`config.mk`:
```
export PLATFORM = asap7
export DESIGN_NAME = if_id_buffer
export DESIGN_NICKNAME = d
export VERILOG_FILES = /design/src/rtl/if_id_buffer.sv
export SDC_FILE = /design/constraint.sdc
export NUM_CORES = 1
export LEC_CHECK = 0
export ABC_AREA = 1
export BUFFER_PORTS_ARGS = -buffer_cell BUFx2_ASAP7_75t_R
export CORE_ASPECT_RATIO = 1.5
export CORE_MARGIN = 0.5
export CORE_UTILIZATION = 47
export CORNER = WC
export DETAILED_ROUTE_END_ITERATION = 16
export PLACE_DENSITY = 0.75
export REMOVE_ABC_BUFFERS = 1
export SYNTH_ARGS = -nofsm -noshare
export SYNTH_HDL_FRONTEND = slang
export SYNTH_SLANG_ARGS = --single-unit
```
`constraint.sdc`:
```
# times in ps, capacitances in fF
create_clock -name clk_i -period 460 [get_ports clk_i]
set_clock_uncertainty 5 [all_clocks]
set_input_delay 115 -clock clk_i [delete_from_list [all_inputs] [get_ports clk_i]]
set_output_delay 115 -clock clk_i [all_outputs]
set_load 2 [all_outputs]
```
`src/rtl/if_id_buffer.sv`:
```
// IF/ID pipeline buffer: small circular FIFO of (pc, instruction) beats between fetch and decode.
// A flush empties it at once, and decode sees a NOP bubble whenever no valid head entry exists.
module if_id_buffer #(
  parameter int                    ADDR_WIDTH = 32,
  parameter int                    INST_WIDTH = 32,
  parameter int                    DEPTH      = 2,
  parameter logic [INST_WIDTH-1:0] NOP_INST   = 32'h00000013
) (
  input  logic                    clk_i,
  input  logic                    rst_i,
  input  logic                    flush_enable_i,
  input  logic                    fetch_valid_i,
  output logic                    fetch_ready_o,
  input  logic [ADDR_WIDTH-1:0]   fetch_pc_i,
  input  logic [INST_WIDTH-1:0]   fetch_inst_i,
  output logic                    id_valid_o,
  input  logic                    id_ready_i,
  output logic [ADDR_WIDTH-1:0]   id_pc_o,
  output logic [INST_WIDTH-1:0]   id_inst_o,
  output logic [$clog2(DEPTH):0]  occupancy_o
);

  localparam int PTR_W = $clog2(DEPTH);
  localparam int CNT_W = PTR_W + 1;
  localparam logic [CNT_W-1:0] DEPTH_C = CNT_W'(DEPTH);

  logic [ADDR_WIDTH-1:0] pc_mem   [DEPTH];
  logic [INST_WIDTH-1:0] inst_mem [DEPTH];
  logic [PTR_W-1:0]      wr_ptr;
  logic [PTR_W-1:0]      rd_ptr;
  logic [CNT_W-1:0]      count;
  logic                  push;
  logic                  pop;

  // Ready looks only at the registered count, so a full buffer refuses a beat even if decode pops that cycle.
  assign fetch_ready_o = (count < DEPTH_C) & ~rst_i;
  assign id_valid_o    = (count != '0) & ~flush_enable_i;
  assign push          = fetch_valid_i & fetch_ready_o & ~flush_enable_i;
  assign pop           = id_valid_o & id_ready_i;
  assign occupancy_o   = count;

  always_comb begin
    id_pc_o   = '0;
    id_inst_o = NOP_INST;
    if (id_valid_o) begin
      id_pc_o   = pc_mem[rd_ptr];
      id_inst_o = inst_mem[rd_ptr];
    end
  end

  always_ff @(posedge clk_i) begin
    if (push) begin
      pc_mem[wr_ptr]   <= fetch_pc_i;
      inst_mem[wr_ptr] <= fetch_inst_i;
    end
  end

  // Power-of-two depth lets the pointers wrap by plain overflow.
  always_ff @(posedge clk_i or posedge rst_i) begin
    if (rst_i) begin
      wr_ptr <= '0;
      rd_ptr <= '0;
      count  <= '0;
    end else if (flush_enable_i) begin
      wr_ptr <= '0;
      rd_ptr <= '0;
      count  <= '0;
    end else begin
      if (push) wr_ptr <= wr_ptr + 1'b1;
      if (pop)  rd_ptr <= rd_ptr + 1'b1;
      case ({push, pop})
        2'b10:   count <= count + 1'b1;
        2'b01:   count <= count - 1'b1;
        default: count <= count;
      endcase
    end
  end

endmodule
```
Word level (Yosys, flattened, before mapping)

Memories as Yosys holds them, arrays and structs flattened.
Index checks and enable logic that the tools add are counted.
W data, S select, Z words.

Register bits after elaboration: 4
Bits in latches: 0
Bits in writable memories: 128
ROM bits: 0
Input bits: 69
Output and inout port bits: 68
Word-level logic and storage cells: 33
Memories kept: 2

Memory list:

| name     | words | width | read ports | clocked after Yosys merged registers in | write ports | line | source |
|---|---|---|---|---|---|---|---|
| inst_mem | 2     | 32    | 1          | 0                                       | 1           | 28   | `logic [INST_WIDTH-1:0] inst_mem [DEPTH];` |
| pc_mem   | 2     | 32    | 1          | 0                                       | 1           | 27   | `logic [ADDR_WIDTH-1:0] pc_mem [DEPTH];` |

$add $sub $neg: 4
$mul: 0
Divide/modulo/power cells: 0
$lt $le $gt $ge: 1
Equal/unequal tests: 2
Shift-type cells: 0
Multiplexer cells: 10
Bitwise operators: 7
Reduce and logical (&&, ||, !) cells: 4

Operators with widths:

| cell                  | count |
|---|---|
| $mux W32              | 2 |
| $mux W1               | 6 |
| $reduce_bool A2 Y1    | 3 |
| $and A1 B1 Y1         | 5 |
| $pmux W2 S2           | 1 |
| $reduce_bool A3 Y1    | 1 |
| $add A1 B1 Y1 const B | 2 |
| $add A2 B1 Y2 const B | 1 |
| $eq A2 B1 Y1 const B  | 1 |
| $eq A2 B2 Y1 const B  | 1 |
| $lt A2 B2 Y1 const B  | 1 |
| $mux W2               | 1 |
| $not A1 Y1            | 2 |
| $sub A2 B1 Y2 const B | 1 |

Depth between registers and ports, before layout

Gate-level depths: netlist of run 1.

Word-level depth: 7
Mapped depth: 9
Gate-level depth less buffers: 7

Worst setup path before layout of run 1

OpenSTA, ideal clock, no wires.

Path type: input port to output port
Start: input flush_enable_i
End: output id_pc_o[24]
Arrival: 368.1 ps
Slack: -28.1 ps
Stages on the path: 6
Path through: BUFx2 > AOI21x1 > INVx1 > BUFx2 > AO21x1 > INVx1

Cells in the longest elaborated chain, start to end: 3

RTL lines:

| element         | line | source |
|---|---|---|
| start, declared | 11   | `input logic flush_enable_i,` |
| $not A1 Y1      | 37   | `assign id_valid_o = (count != '0) & ~flush_enable_i;` |
| $and A1 B1 Y1   | 37   |  |
| net id_valid_o  | 16   | `output logic id_valid_o,` |
| $mux W32        | 45   | `if (id_valid_o) begin` |
| end, declared   | 18   | `output logic [ADDR_WIDTH-1:0] id_pc_o,` |

The timed path passes the listed nets, and every way through them passes these cells.

Final worst setup path of run 1

Start: register rd_ptr
End: output id_inst_o[5]

Cells in the longest elaborated chain, start to end: 2

RTL lines:

| element                | line | source |
|---|---|---|
| start, declared        | 30   | `logic [PTR_W-1:0] rd_ptr;` |
| start signal, assigned | 70   | `if (pop) rd_ptr <= rd_ptr + 1'b1;` |
| $mem_v2 Z2 W32         | n/a  |  |
| $mux W32               | 45   |  |
| end, declared          | 19   | `output logic [INST_WIDTH-1:0] id_inst_o,` |

No other way between the ends.

==> results of run 1 <==
registers in the layout, indices dropped and copies added, names as in the netlist:
| register | flops |
|---|---|
| wr_ptr | 1 |
| inst_mem | 64 |
| occupancy_o | 2 |
| rd_ptr | 1 |
| pc_mem | 64 |
repair_timing:
| action | 4_1_cts | 5_1_grt |
|---|---|---|
| hold endpoints to repair | 1 | 0 |
| setup buffers | 4 | 0 |
| pin swaps | 8 | 3 |
| hold buffers | 1 | 0 |
| gates cloned | 1 | 2 |
| gates resized for setup | 61 | 53 |
| setup endpoints to repair | 67 | 128 |
report_power, final:
| part | total [mW] | switching [mW] | internal [mW] |
|---|---|---|---|
| Combinational | 0.598 | 0.345 | 0.251 |
| Sequential | 0.525 | 0.0349 | 0.490 |
| Clock | 0.315 | 0.104 | 0.212 |
area by class of cell:
class / count / area [µm²]
clock buffers: 30 / 6.01
clock inverters: 2 / 0.146
fillers: 1136 / 88.3
inverters: 257 / 11.5
multi-input cells: 476 / 46.7
flip-flops and latches: 132 / 38.8
well taps: 132 / 3.85
tie cells: 4 / 0.175
repair buffers: 173 / 17.0
repair inverters: 1 / 0.117
layer usage:
metal,GRT usage,part of all wire
M7,0,0
M6,0,0
M5,0.0334,0.040
M4,0.0270,0.065
M3,0.192,0.53
M2,0.187,0.36
how the worst min path moves through the flow:
| stage | from | end | slack (ps) |
|---|---|---|---|
| detailed placement | inst_mem[1][4] | inst_mem[1][4] | 92 |
| finish | fetch_pc_i[6] | pc_mem[0][6] | 21 |
| global route | fetch_inst_i[29] | inst_mem[1][29] | 13 |
| global placement | inst_mem[1][1] | inst_mem[1][1] | 91 |
| CTS | fetch_inst_i[29] | inst_mem[0][29] | 17 |
| floorplan | inst_mem[1][0] | inst_mem[1][0] | 88 |
worst reg2reg max path: stages, from the launching register on:
cell,delay [ps]
DFFASRHQNx1,101
BUFx2,50
INVx5,17
NOR2x2,21
NAND2x2,30
NOR2x2,31
NAND2x2,46
BUFx10,67
NAND2x1,33
OAI21x1,14
synth_stat cells:
cell type and number:
AND3x1 1, AO21x1 68, AOI211x1 1, AOI21x1 3, BUFx12f 4, BUFx2 26
BUFx3 10, BUFx6f 8, DFFASRHQNx1 4, DFFHQNx1 128, INVx1 256, INVx5 1
NAND2x1 249, NAND2x2 3, NAND3x1 2, NOR2x1 10, NOR2x2 2, NOR3x1 1
OAI21x1 132, OR3x1 3, TIEHIx1 1, XOR2x2 1
cells in the final DEF, fill, tap and decap left out, types with 5 or more instances in the layout:
cell type / synthesis / layout
INVx1: 256 / 253
NAND2x1: 249 / 243
OAI21x1: 132 / 132
DFFHQNx1: 128 / 128
BUFx2: 26 / 91
AO21x1: 68 / 68
BUFx3: 10 / 57
BUFx10: 0 / 26
BUFx12f: 4 / 11
NAND2x2: 3 / 9
BUFx6f: 8 / 9
NOR2x1: 10 / 8
BUFx4f: 0 / 5
cells by family (layout without fill, tap and decap cells):
group / after synthesis / count (layout)
flip-flops: 132 / 132
XOR/XNOR: 1 / 1
AO/OA/AOI/OAI: 204 / 204
other: 1 / 4
AND/OR/NAND/NOR: 271 / 271
buffers and inverters: 305 / 463
==> results.ini, run 1 <==
[run_status]
status = complete, but fails checks
failed_checks = setup timing

[logic_synthesis]
synth_area_per_cell_um2 = 0.111
netlist.area_leader.share = 0.368
synth_simple_gate_area_frac = 0.239
post_synth_instance_area_um2 = 101
gate_count_of_the_mapped_netlist = 914
synth.area.top_cells = DFFHQNx1 (37%), NAND2x1 (21%), OAI21x1 (15%), INVx1 (11%), AO21x1 (5.9%)
synth_xor_xnor_area_share = 0.00158
synth-seq-area-share = 0.383
yosysUniqueCellTypes = 22
post_synth_fa_ha_maj_area_fraction = 0
synth_area_leader_cell = DFFHQNx1
synthesis.yosys.warnings = 1
yosys_register_bits = 132
synth_comb_area_leader = simple AND/OR/NAND/NOR gates
fraction_of_the_mapped_netlist_area_in_compound_gates = 0.216

[cells_and_area]
fin_nets = 1131
antenna_cells = 0
synthToLayoutAreaGrowth_pct = 22.6
final_util = 0.585
layout.cell_area.non_filler_um2 = 124
layout.cells.non_filler = 1207
post_route_cells_drive_above_1_share = 0.208

[critical_path]
peak_fanout_along_the_critical_path = 25
timing.reg2reg.worst_path_depth = 9
critical-path-top-delay-family = buffers and inverters
timing.critical_path.required_ps = 340
worst_setup_path_start_kind = flip-flop
timing.reg2reg.setup_slack_ps = 18
arrival_ps = 432
critPathCaptureType = output port
worstPathCellList = BUFx6f -> BUFx12f -> NAND2x1 -> AO21x1 -> INVx1 -> BUFx3
worst_path_largest_cell_delay_ps = 93
worst_setup_path_endpoint = id_inst_o[5]
cp_num_cells = 6
critical_path.startpoint = rd_ptr
crit-reg2reg-launch = occupancy_o[1]
worst-setup-path-type = flip-flop to output port
worst_path_max_delay_cell = DFFASRHQNx1
cp_num_buf_inv = 4
timing.rr.end = inst_mem[1][12]

[placed_design]
place.gp.congestion = 0.525
preCtsSetupSlack_ps = 1.78
inst_count_dp = 1167
post_dp_cell_area_um2 = 114
dpl.hpwl_um = 1250
port-buffer-count = 136

[clocking]
h-tree-depth = 4
cts_max_path_buffers = 2
clock-root-buffer = BUFx4
cts_tree = done
clkLatencyLatePin_ps = 125
clock_sinks = 132
cts.reportedPaths.clkPinSlew_ps = 23
cts_made_buffers = 17

[die]
floorplan.initialDensity = 0.477
design.portCount = 137
die-height_um = 19.0
row_count = 66
core-area_um2 = 213
fp.dieArea_um2 = 247
die_width_um = 13.0

[sta]
worst_slew_margin_rel = 0.706
final_period_minus_worst_setup_slack_ps = 552
final-hold-violation-count = 0
worst_slack_ps = -92.3
fmax_mhz = 1810
hold-worst-slack_ps = 21.4
tns_ps = -5273
timing_worst_slew_pin_value_ps = 94.1
rsz0062_at_grt = yes
timing.final.crit_share = 1.20
timing.final.max_slew_violations = 0
timing.final.setup_violations = 65

[global_routing]
first_global_vias = 6566
groute.usage.overall = 0.0905
maximum_number_of_pins_on_one_net_before_global_route_repair = 33
globalRoute.totalOverflow = 0
grt_first_pass_wirelength_um = 2840

[run]
maxCapViolations = 0

[routing]
routed_wl_um = 1750
m4WireLength_um = 113
first_iter_violations = 37
detail_route.wirelength.m2_um = 632
detailroute.wirelength.m3_um = 929
detail-route-antenna-nets = 0
post_drt_wl_per_cell_um = 1.45
route.detailed.drc = 0
drt-vias-per-instance = 5.62
first_pass_iters = 2
routed-via-count = 6786

[power_and_ir_drop]
max-vdd-ir-drop_uv = 3390
overall_power_of_the_completed_layout_mw = 1.44
power_density_of_the_placed_cells_nw_per_um2 = 11600
power.static_leakage_nw = 1580

[hold_path]
min_path_type = input pin to flip-flop
hold_depth = 3

No activity file was read; power rests on OpenSTA's default activity.
==> inputs of run 2 (changes only) <==
--- a/config.mk
+++ b/config.mk
@@ -5,14 +5,13 @@
 export SDC_FILE = /design/constraint.sdc
 export NUM_CORES = 1
 export LEC_CHECK = 0
-export ABC_AREA = 1
 export BUFFER_PORTS_ARGS = -buffer_cell BUFx2_ASAP7_75t_R
 export CORE_ASPECT_RATIO = 1.5
 export CORE_MARGIN = 0.5
 export CORE_UTILIZATION = 47
 export CORNER = WC
 export DETAILED_ROUTE_END_ITERATION = 16
-export PLACE_DENSITY = 0.75
+export PLACE_DENSITY = 0.76
 export REMOVE_ABC_BUFFERS = 1
 export SYNTH_ARGS = -nofsm -noshare
 export SYNTH_HDL_FRONTEND = slang
==> results.ini, run 2 <==
[run_status]
status = complete, but fails checks  ; unchanged
failed_checks = setup timing  ; unchanged

[placed_design]
place.gp.congestion = 0.540  ; was 0.525
dpl.hpwl_um = 1100  ; was 1250 µm
port-buffer-count = 136  ; unchanged
post_dp_cell_area_um2 = 97.2  ; was 114 µm²

[global_routing]
groute.usage.overall = 0.0976  ; was 0.0905
grt_first_pass_wirelength_um = 2690  ; was 2840 µm
globalRoute.totalOverflow = 0  ; unchanged
first_global_vias = 5760  ; was 6566
maximum_number_of_pins_on_one_net_before_global_route_repair = 57  ; was 33

[cells_and_area]
area_used_by_multi_input_combinational_logic_um2 = 39.4  ; was 46.7 µm²
fin_nets = 887  ; was 1131
most-common-layout-cells = DFFHQNx1 (128), NAND2x1 (118), BUFx2 (97)  ; was INVx1 (253), NAND2x1 (243), OAI21x1 (132)
seq_area_um2 = 38.8  ; unchanged
layout_commonest_cell = DFFHQNx1  ; was INVx1
antenna_cells = 0  ; unchanged
layout.cell_area.non_filler_um2 = 112  ; was 124 µm²
synthToLayoutAreaGrowth_pct = 24.7  ; was 22.6%
final_util = 0.595  ; was 0.585
post_route_cells_drive_above_1_share = 0.448  ; was 0.208
num-fill-cells = 971  ; was 1136

[die]
die-height_um = 17.9  ; was 19.0 µm
floorplan.initialDensity = 0.477  ; about the same
core-area_um2 = 188  ; was 213 µm²
row_count = 62  ; was 66
design.portCount = 137  ; unchanged
die_width_um = 12.3  ; was 13.0 µm
fp.dieArea_um2 = 220  ; was 247 µm²

[sta]
worst_slack_ps = -107  ; was -92.3 ps
fmax_mhz = 1760  ; was 1810 MHz
timing.final.setup_violations = 65  ; unchanged
rsz0062_at_grt = yes  ; unchanged
timing.final.max_slew_violations = 0  ; unchanged
timing.final.crit_share = 1.23  ; was 1.20
final_period_minus_worst_setup_slack_ps = 567  ; was 552 ps
worst_slew_margin_rel = 0.506  ; was 0.706
final-hold-violation-count = 0  ; unchanged
timing_worst_slew_pin_value_ps = 158  ; was 94.1 ps

[critical_path]
worst_setup_path_start_kind = flip-flop  ; unchanged
worst_path_largest_cell_delay_ps = 115  ; was 93 ps
worstPathCellList = INVx3 -> BUFx6f -> BUFx12f -> NAND2x1 -> OA211x2 -> BUFx6f  ; was BUFx6f -> BUFx12f -> NAND2x1 -> AO21x1 -> INVx1 -> BUFx3
critPathCaptureType = output port  ; unchanged
worst-setup-path-type = flip-flop to output port  ; unchanged
timing.critical_path.mode_cell = BUFx6f
timing.critical_path.required_ps = 340  ; about the same
worst_path_max_delay_cell = DFFASRHQNx1  ; unchanged
arrival_ps = 447  ; was 432 ps
peak_fanout_along_the_critical_path = 6  ; was 25

[routing]
m4WireLength_um = 122  ; was 113 µm
detail-route-antenna-nets = 0  ; unchanged
routed-via-count = 5945  ; was 6786
routed_wl_um = 1720  ; was 1750 µm
route.detailed.drc = 0  ; unchanged
drt-vias-per-instance = 6.23  ; was 5.62
detail_route.wirelength.m2_um = 625  ; was 632 µm
detailroute.wirelength.m3_um = 880  ; was 929 µm
first_iter_violations = 69  ; was 37
first_pass_iters = 2  ; unchanged
post_drt_wl_per_cell_um = 1.81  ; was 1.45 µm

[logic_synthesis]
post_synth_fa_ha_maj_area_fraction = 0  ; unchanged
synth-seq-area-share = 0.433  ; was 0.383
yosys_register_bits = 132  ; unchanged
gate_count_of_the_mapped_netlist = 717  ; was 914
async_reset_ff_frac = 0.0303  ; unchanged
post_synth_instance_area_um2 = 89.7  ; was 101 µm²
yosysUniqueCellTypes = 23  ; was 22
synth.area.top_cells = DFFHQNx1 (42%), NAND2x1 (13%), OA211x2 (7.9%), OA21x2 (7.6%), BUFx2 (6.8%)  ; was DFFHQNx1 (37%), NAND2x1 (21%), OAI21x1 (15%), INVx1 (11%), AO21x1 (5.9%)
synth_ff_type = DFFHQNx1  ; unchanged
synth_comb_area_leader = compound AO/OA/AOI/OAI gates  ; was simple AND/OR/NAND/NOR gates
netlist.area_leader.share = 0.416  ; was 0.368
synth_area_leader_cell = DFFHQNx1  ; unchanged
netlist_top_cells_count = NAND2x1 (130), DFFHQNx1 (128), BUFx2 (84)  ; was INVx1 (256), NAND2x1 (249), OAI21x1 (132)
synthesis.yosys.warnings = 1  ; unchanged
synth_simple_gate_area_frac = 0.200  ; was 0.239
fraction_of_the_mapped_netlist_area_in_compound_gates = 0.227  ; was 0.216
synth_xor_xnor_area_share = 0.00358  ; was 0.00158
synth_area_per_cell_um2 = 0.125  ; was 0.111 µm²
most_frequently_used_cell_type_in_the_post_synthesis_netlist = NAND2x1  ; was INVx1

[clocking]
cts_max_path_buffers = 2  ; unchanged
cts.reportedPaths.clkPinSlew_ps = 22  ; was 23 ps
h-tree-depth = 4  ; unchanged
cts.hold.buffers_added = 0  ; was 1
clock_sinks = 132  ; unchanged
cts_made_buffers = 17  ; unchanged
clock-root-buffer = BUFx4  ; unchanged
cts_tree = done  ; unchanged
clkLatencyLatePin_ps = 122  ; was 125 ps

[power_and_ir_drop]
power.static_leakage_nw = 1710  ; was 1580 nW
power_density_of_the_placed_cells_nw_per_um2 = 8300  ; was 11600 nW/µm²
max-vdd-ir-drop_uv = 5420  ; was 3390 µV
overall_power_of_the_completed_layout_mw = 0.928  ; was 1.44 mW

[run]
maxCapViolations = 0  ; unchanged

[hold_path]
min_path_type = input pin to flip-flop  ; unchanged

==> run 2: kinds of logic (layout without fill, tap and decap cells) <==
group	Yosys count	after routing
other	1	4
XOR/XNOR	2	2
AO/OA/AOI/OAI	200	200
flip-flops	132	132
AND/OR/NAND/NOR	204	204
buffers and inverters	178	288
==> run 2: where the power goes <==
part | total, mW | internal, mW | switching, mW
Combinational | 0.207 | 0.130 | 0.0757
Sequential | 0.444 | 0.387 | 0.0562
Clock | 0.278 | 0.180 | 0.0979
Total | 0.928 | 0.697 | 0.230
==> run 2: routing by layer <==
| layer | part of all wire | track usage |
|---|---|---|
| M2 | 0.36 | 0.200 |
| M3 | 0.51 | 0.202 |
| M4 | 0.071 | 0.0317 |
| M5 | 0.053 | 0.0433 |
| M6 | 0 | 0 |
| M7 | 0 | 0 |
==> run 2: area by class of cell <==
type / count / area share
Sequential cell: 132 / 0.347
Multi-Input combinational cell: 406 / 0.353
Timing Repair Buffer: 189 / 0.191
Tie cell: 4 / 0.00156
Tap cell: 124 / 0.0323
Clock buffer: 31 / 0.0475
Inverter: 68 / 0.0272
==> run 2: worst paths after layout <==
path	startpoint	endpoint	slack [ps]	cells past startpoint
max	rd_ptr	id_pc_o[8]	-107	6
min	fetch_inst_i[10]	inst_mem[0][10]	22	2
max reg2reg	occupancy_o[1]	inst_mem[0][19]	42	6
min reg2reg	inst_mem[1][12]	inst_mem[1][12]	93	2
max in group asynchronous	rst_i	occupancy_o[1]	391	3
min in group asynchronous	rst_i	rd_ptr	26	3
==> run 2: per-stage QoR <==
stage / hold slack, ps / TNS [ps] / worst slack [ps] / cells
final: 22.3 / -6428 / -107 / 954
after global routing: 12.7 / -7683 / -126 / 954
after CTS: 17.5 / -6673 / -110 / 951
after detailed placement: 91.6 / 0 / 4.76 / 898
after global placement: 92.1 / 0 / 3.74 / 898
after floorplan: 89.0 / -96079 / -604 / 610
==> run 2: worst max-delay path: cells and delay by family (launching register included) <==
kind | cells | cell delay, ps
compound gates | 1 | 58
buf+inv | 4 | 132
flops | 1 | 115
simple gates | 1 | 15
==> run 2: timing repair <==
| item | in CTS | in global routing |
|---|---|---|
| cloned | 11 | 0 |
| resized for setup | 169 | 9 |
| pin swaps | 19 | 3 |
| setup buffers | 11 | 3 |
| endpoints found under the setup margin | 66 | 66 |
==> inputs of run 3 (changes only) <==
==> constraint.sdc (replaced) <==
# times in ps, capacitances in fF
create_clock -name clk_i -period 560 [get_ports clk_i]
set_clock_uncertainty 5 [all_clocks]
set_input_delay 140 -clock clk_i [delete_from_list [all_inputs] [get_ports clk_i]]
set_output_delay 140 -clock clk_i [all_outputs]
set_load 2 [all_outputs]
==> results.ini, run 3 (same netlist as run 2, synthesis figures left out) <==
[run_status]
status = complete, but fails checks  ; unchanged
failed_checks = setup timing  ; unchanged

[power_and_ir_drop]
power_density_of_the_placed_cells_nw_per_um2 = 7210  ; was 8300 nW/µm²
max-vdd-ir-drop_uv = 5550  ; was 5420 µV
power.static_leakage_nw = 1660  ; was 1710 nW
overall_power_of_the_completed_layout_mw = 0.797  ; was 0.928 mW

[sta]
final_period_minus_worst_setup_slack_ps = 577
worst_slew_margin_rel = 0.533  ; was 0.506
timing.final.max_slew_violations = 0  ; unchanged
timing.final.crit_share = 1.03
fmax_mhz = 1730
timing.final.setup_violations = 59  ; was 65
worst_slack_ps = -17.4  ; was -107 ps
hold-worst-slack_ps = 26.7  ; was 22.3 ps
final-hold-violation-count = 0  ; unchanged
tns_ps = -675  ; was -6428 ps
rsz0062_at_grt = yes  ; unchanged
timing_worst_slew_pin_value_ps = 150  ; was 158 ps

[global_routing]
use_m2 = 0.202  ; was 0.200
global_route.peak_usage_layer = M2  ; was M3
globalRoute.totalOverflow = 0  ; unchanged
grt_first_pass_wirelength_um = 2660  ; was 2690 µm
groute.usage.overall = 0.0960  ; was 0.0976
first_global_vias = 5698  ; was 5760
grt.m3_usage = 0.191  ; was 0.202
maximum_number_of_pins_on_one_net_before_global_route_repair = 49  ; was 57
use_m4 = 0.0295  ; was 0.0317

[critical_path]
worst_setup_path_start_kind = flip-flop  ; unchanged
worst-setup-path-type = flip-flop to output port  ; unchanged
timing.reg2reg.worst_path_depth = 6  ; unchanged
worst_path_max_delay_cell = DFFASRHQNx1  ; unchanged
cp_num_buf_inv = 3  ; was 4
timing.critical_path.required_ps = 415  ; was 340 ps
critPathCaptureType = output port  ; unchanged
worst_path_largest_cell_delay_ps = 95  ; was 115 ps
cp_num_cells = 5  ; was 6
arrival_ps = 432  ; was 447 ps
critical-path-top-delay-family = compound AO/OA/AOI/OAI gates  ; was buffers and inverters
worstPathCellList = INVx2 -> OA21x2 -> BUFx12f -> OA211x2 -> BUFx6f  ; was INVx3 -> BUFx6f -> BUFx12f -> NAND2x1 -> OA211x2 -> BUFx6f
peak_fanout_along_the_critical_path = 41  ; was 6

[placed_design]
preCtsSetupSlack_ps = 19.5  ; was 4.76 ps
port-buffer-count = 136  ; unchanged
dpl.hpwl_um = 1030  ; was 1100 µm
place.gp.congestion = 0.541  ; was 0.540

[die]
row_count = 62  ; unchanged
floorplan.initialDensity = 0.477  ; unchanged
core-area_um2 = 188  ; unchanged
fp.dieArea_um2 = 220  ; unchanged
die-height_um = 17.9  ; unchanged
die_width_um = 12.3  ; unchanged
design.portCount = 137  ; unchanged

[clocking]
h-tree-depth = 4  ; unchanged
cts_max_path_buffers = 2  ; unchanged
cts_tree = done  ; unchanged
cts_made_buffers = 17  ; unchanged
clock-root-buffer = BUFx4  ; unchanged
clock_sinks = 132  ; unchanged
clkLatencyLatePin_ps = 121  ; was 122 ps
cts.hold.buffers_added = 0  ; unchanged
cts.reportedPaths.clkPinSlew_ps = 21  ; was 22 ps

[routing]
first_pass_iters = 4  ; was 2
post_drt_wl_per_cell_um = 1.82  ; was 1.81 µm
detail-route-antenna-nets = 0  ; unchanged
first_iter_violations = 149  ; was 69
routed-via-count = 5898  ; was 5945
route.detailed.drc = 0  ; unchanged
drt-vias-per-instance = 6.34  ; was 6.23
routed_wl_um = 1700  ; was 1720 µm

[cells_and_area]
post_route_cells_drive_above_1_share = 0.432  ; was 0.448
synthToLayoutAreaGrowth_pct = 23.1  ; was 24.7%
antenna_cells = 0  ; unchanged
most-common-layout-cells = DFFHQNx1 (128), NAND2x1 (118), BUFx2 (84)  ; was DFFHQNx1 (128), NAND2x1 (118), BUFx2 (97)
num-fill-cells = 940  ; was 971
layout_commonest_cell = DFFHQNx1  ; unchanged
fin_nets = 863  ; was 887

[run]
maxCapViolations = 0  ; unchanged

[hold_path]
min_path_type = input pin to asynchronous set/reset pin  ; was input pin to flip-flop

## run 3: cell count changes in the layout (fill, tap and decap cells not counted)
| cell | before | now |
|---|---|---|
| INVx8 | 0 | 1 |
| BUFx2 | 97 | 84 |
| BUFx16f | 0 | 1 |
| BUFx4f | 3 | 1 |
| BUFx6f | 72 | 66 |
| INVx4 | 0 | 1 |
| INVx5 | 0 | 1 |
| BUFx24 | 0 | 4 |
| BUFx12f | 11 | 8 |
| BUFx10 | 22 | 19 |
| BUFx8 | 0 | 1 |
| BUFx3 | 10 | 4 |
## run 3: metrics by stage
| step | area (µm²) | instances | utilization |
|---|---|---|---|
| floorplan | 80.6 | 610 | - |
| global placement | 96.0 | 885 | 0.510 |
| detailed placement | 96.0 | 885 | 0.510 |
| CTS | 109 | 928 | 0.580 |
| global route | 110 | 930 | 0.587 |
| finish | 110 | 930 | 0.587 |
## run 3: worst paths after layout
| check | slack (ps) | start | end |
|---|---|---|---|
| setup / recovery | -17 | occupancy_o[1] | id_pc_o[23] |
| hold / removal | 27 | rst_i | occupancy_o[1] |
| hold reg to reg | 92 | inst_mem[1][4] | inst_mem[1][4] |
| setup reg to reg | 133 | occupancy_o[1] | pc_mem[1][8] |
| max in group asynchronous | 494 | rst_i | rd_ptr |
| min in group clk_i | 37 | flush_enable_i | occupancy_o[0] |
## run 3: cell type report
class                           count  area, µm²  area share
Inverter                           68       3.12      0.0283
Tap cell                          124       3.62      0.0327
Timing Repair Buffer              164       18.9       0.171
Sequential cell                   132       38.8       0.352
Multi-Input combinational cell    406       39.4       0.357
Clock inverter                      2      0.175     0.00158
Tie cell                            4      0.175     0.00158
Timing Repair inverter              1     0.0875    0.000792
Clock buffer                       29       6.09      0.0552
## run 3: power breakdown
group / leakage (nW) / internal (mW) / switching, mW / total (mW)
registers: 413 / 0.318 / 0.0457 / 0.364
clock network: 129 / 0.180 / 0.0853 / 0.265
logic: 1120 / 0.104 / 0.0619 / 0.167
total: 1660 / 0.602 / 0.193 / 0.797
## run 3: what timing repair did
item / CTS / global route
pin swaps: 19 / 12
gates cloned: 8 / 1
setup buffers: 4 / 1
gates resized for setup: 149 / 22
setup endpoints to repair: 65 / 64
## run 3: routing by layer
metal / wire (µm) / vias to the layer above
M6: 0 / 0
M3: 850 / 279
M2: 623 / 3111
M7: 0 / -
M1: - / 2402
M4: 119 / 106
M5: 103 / 0
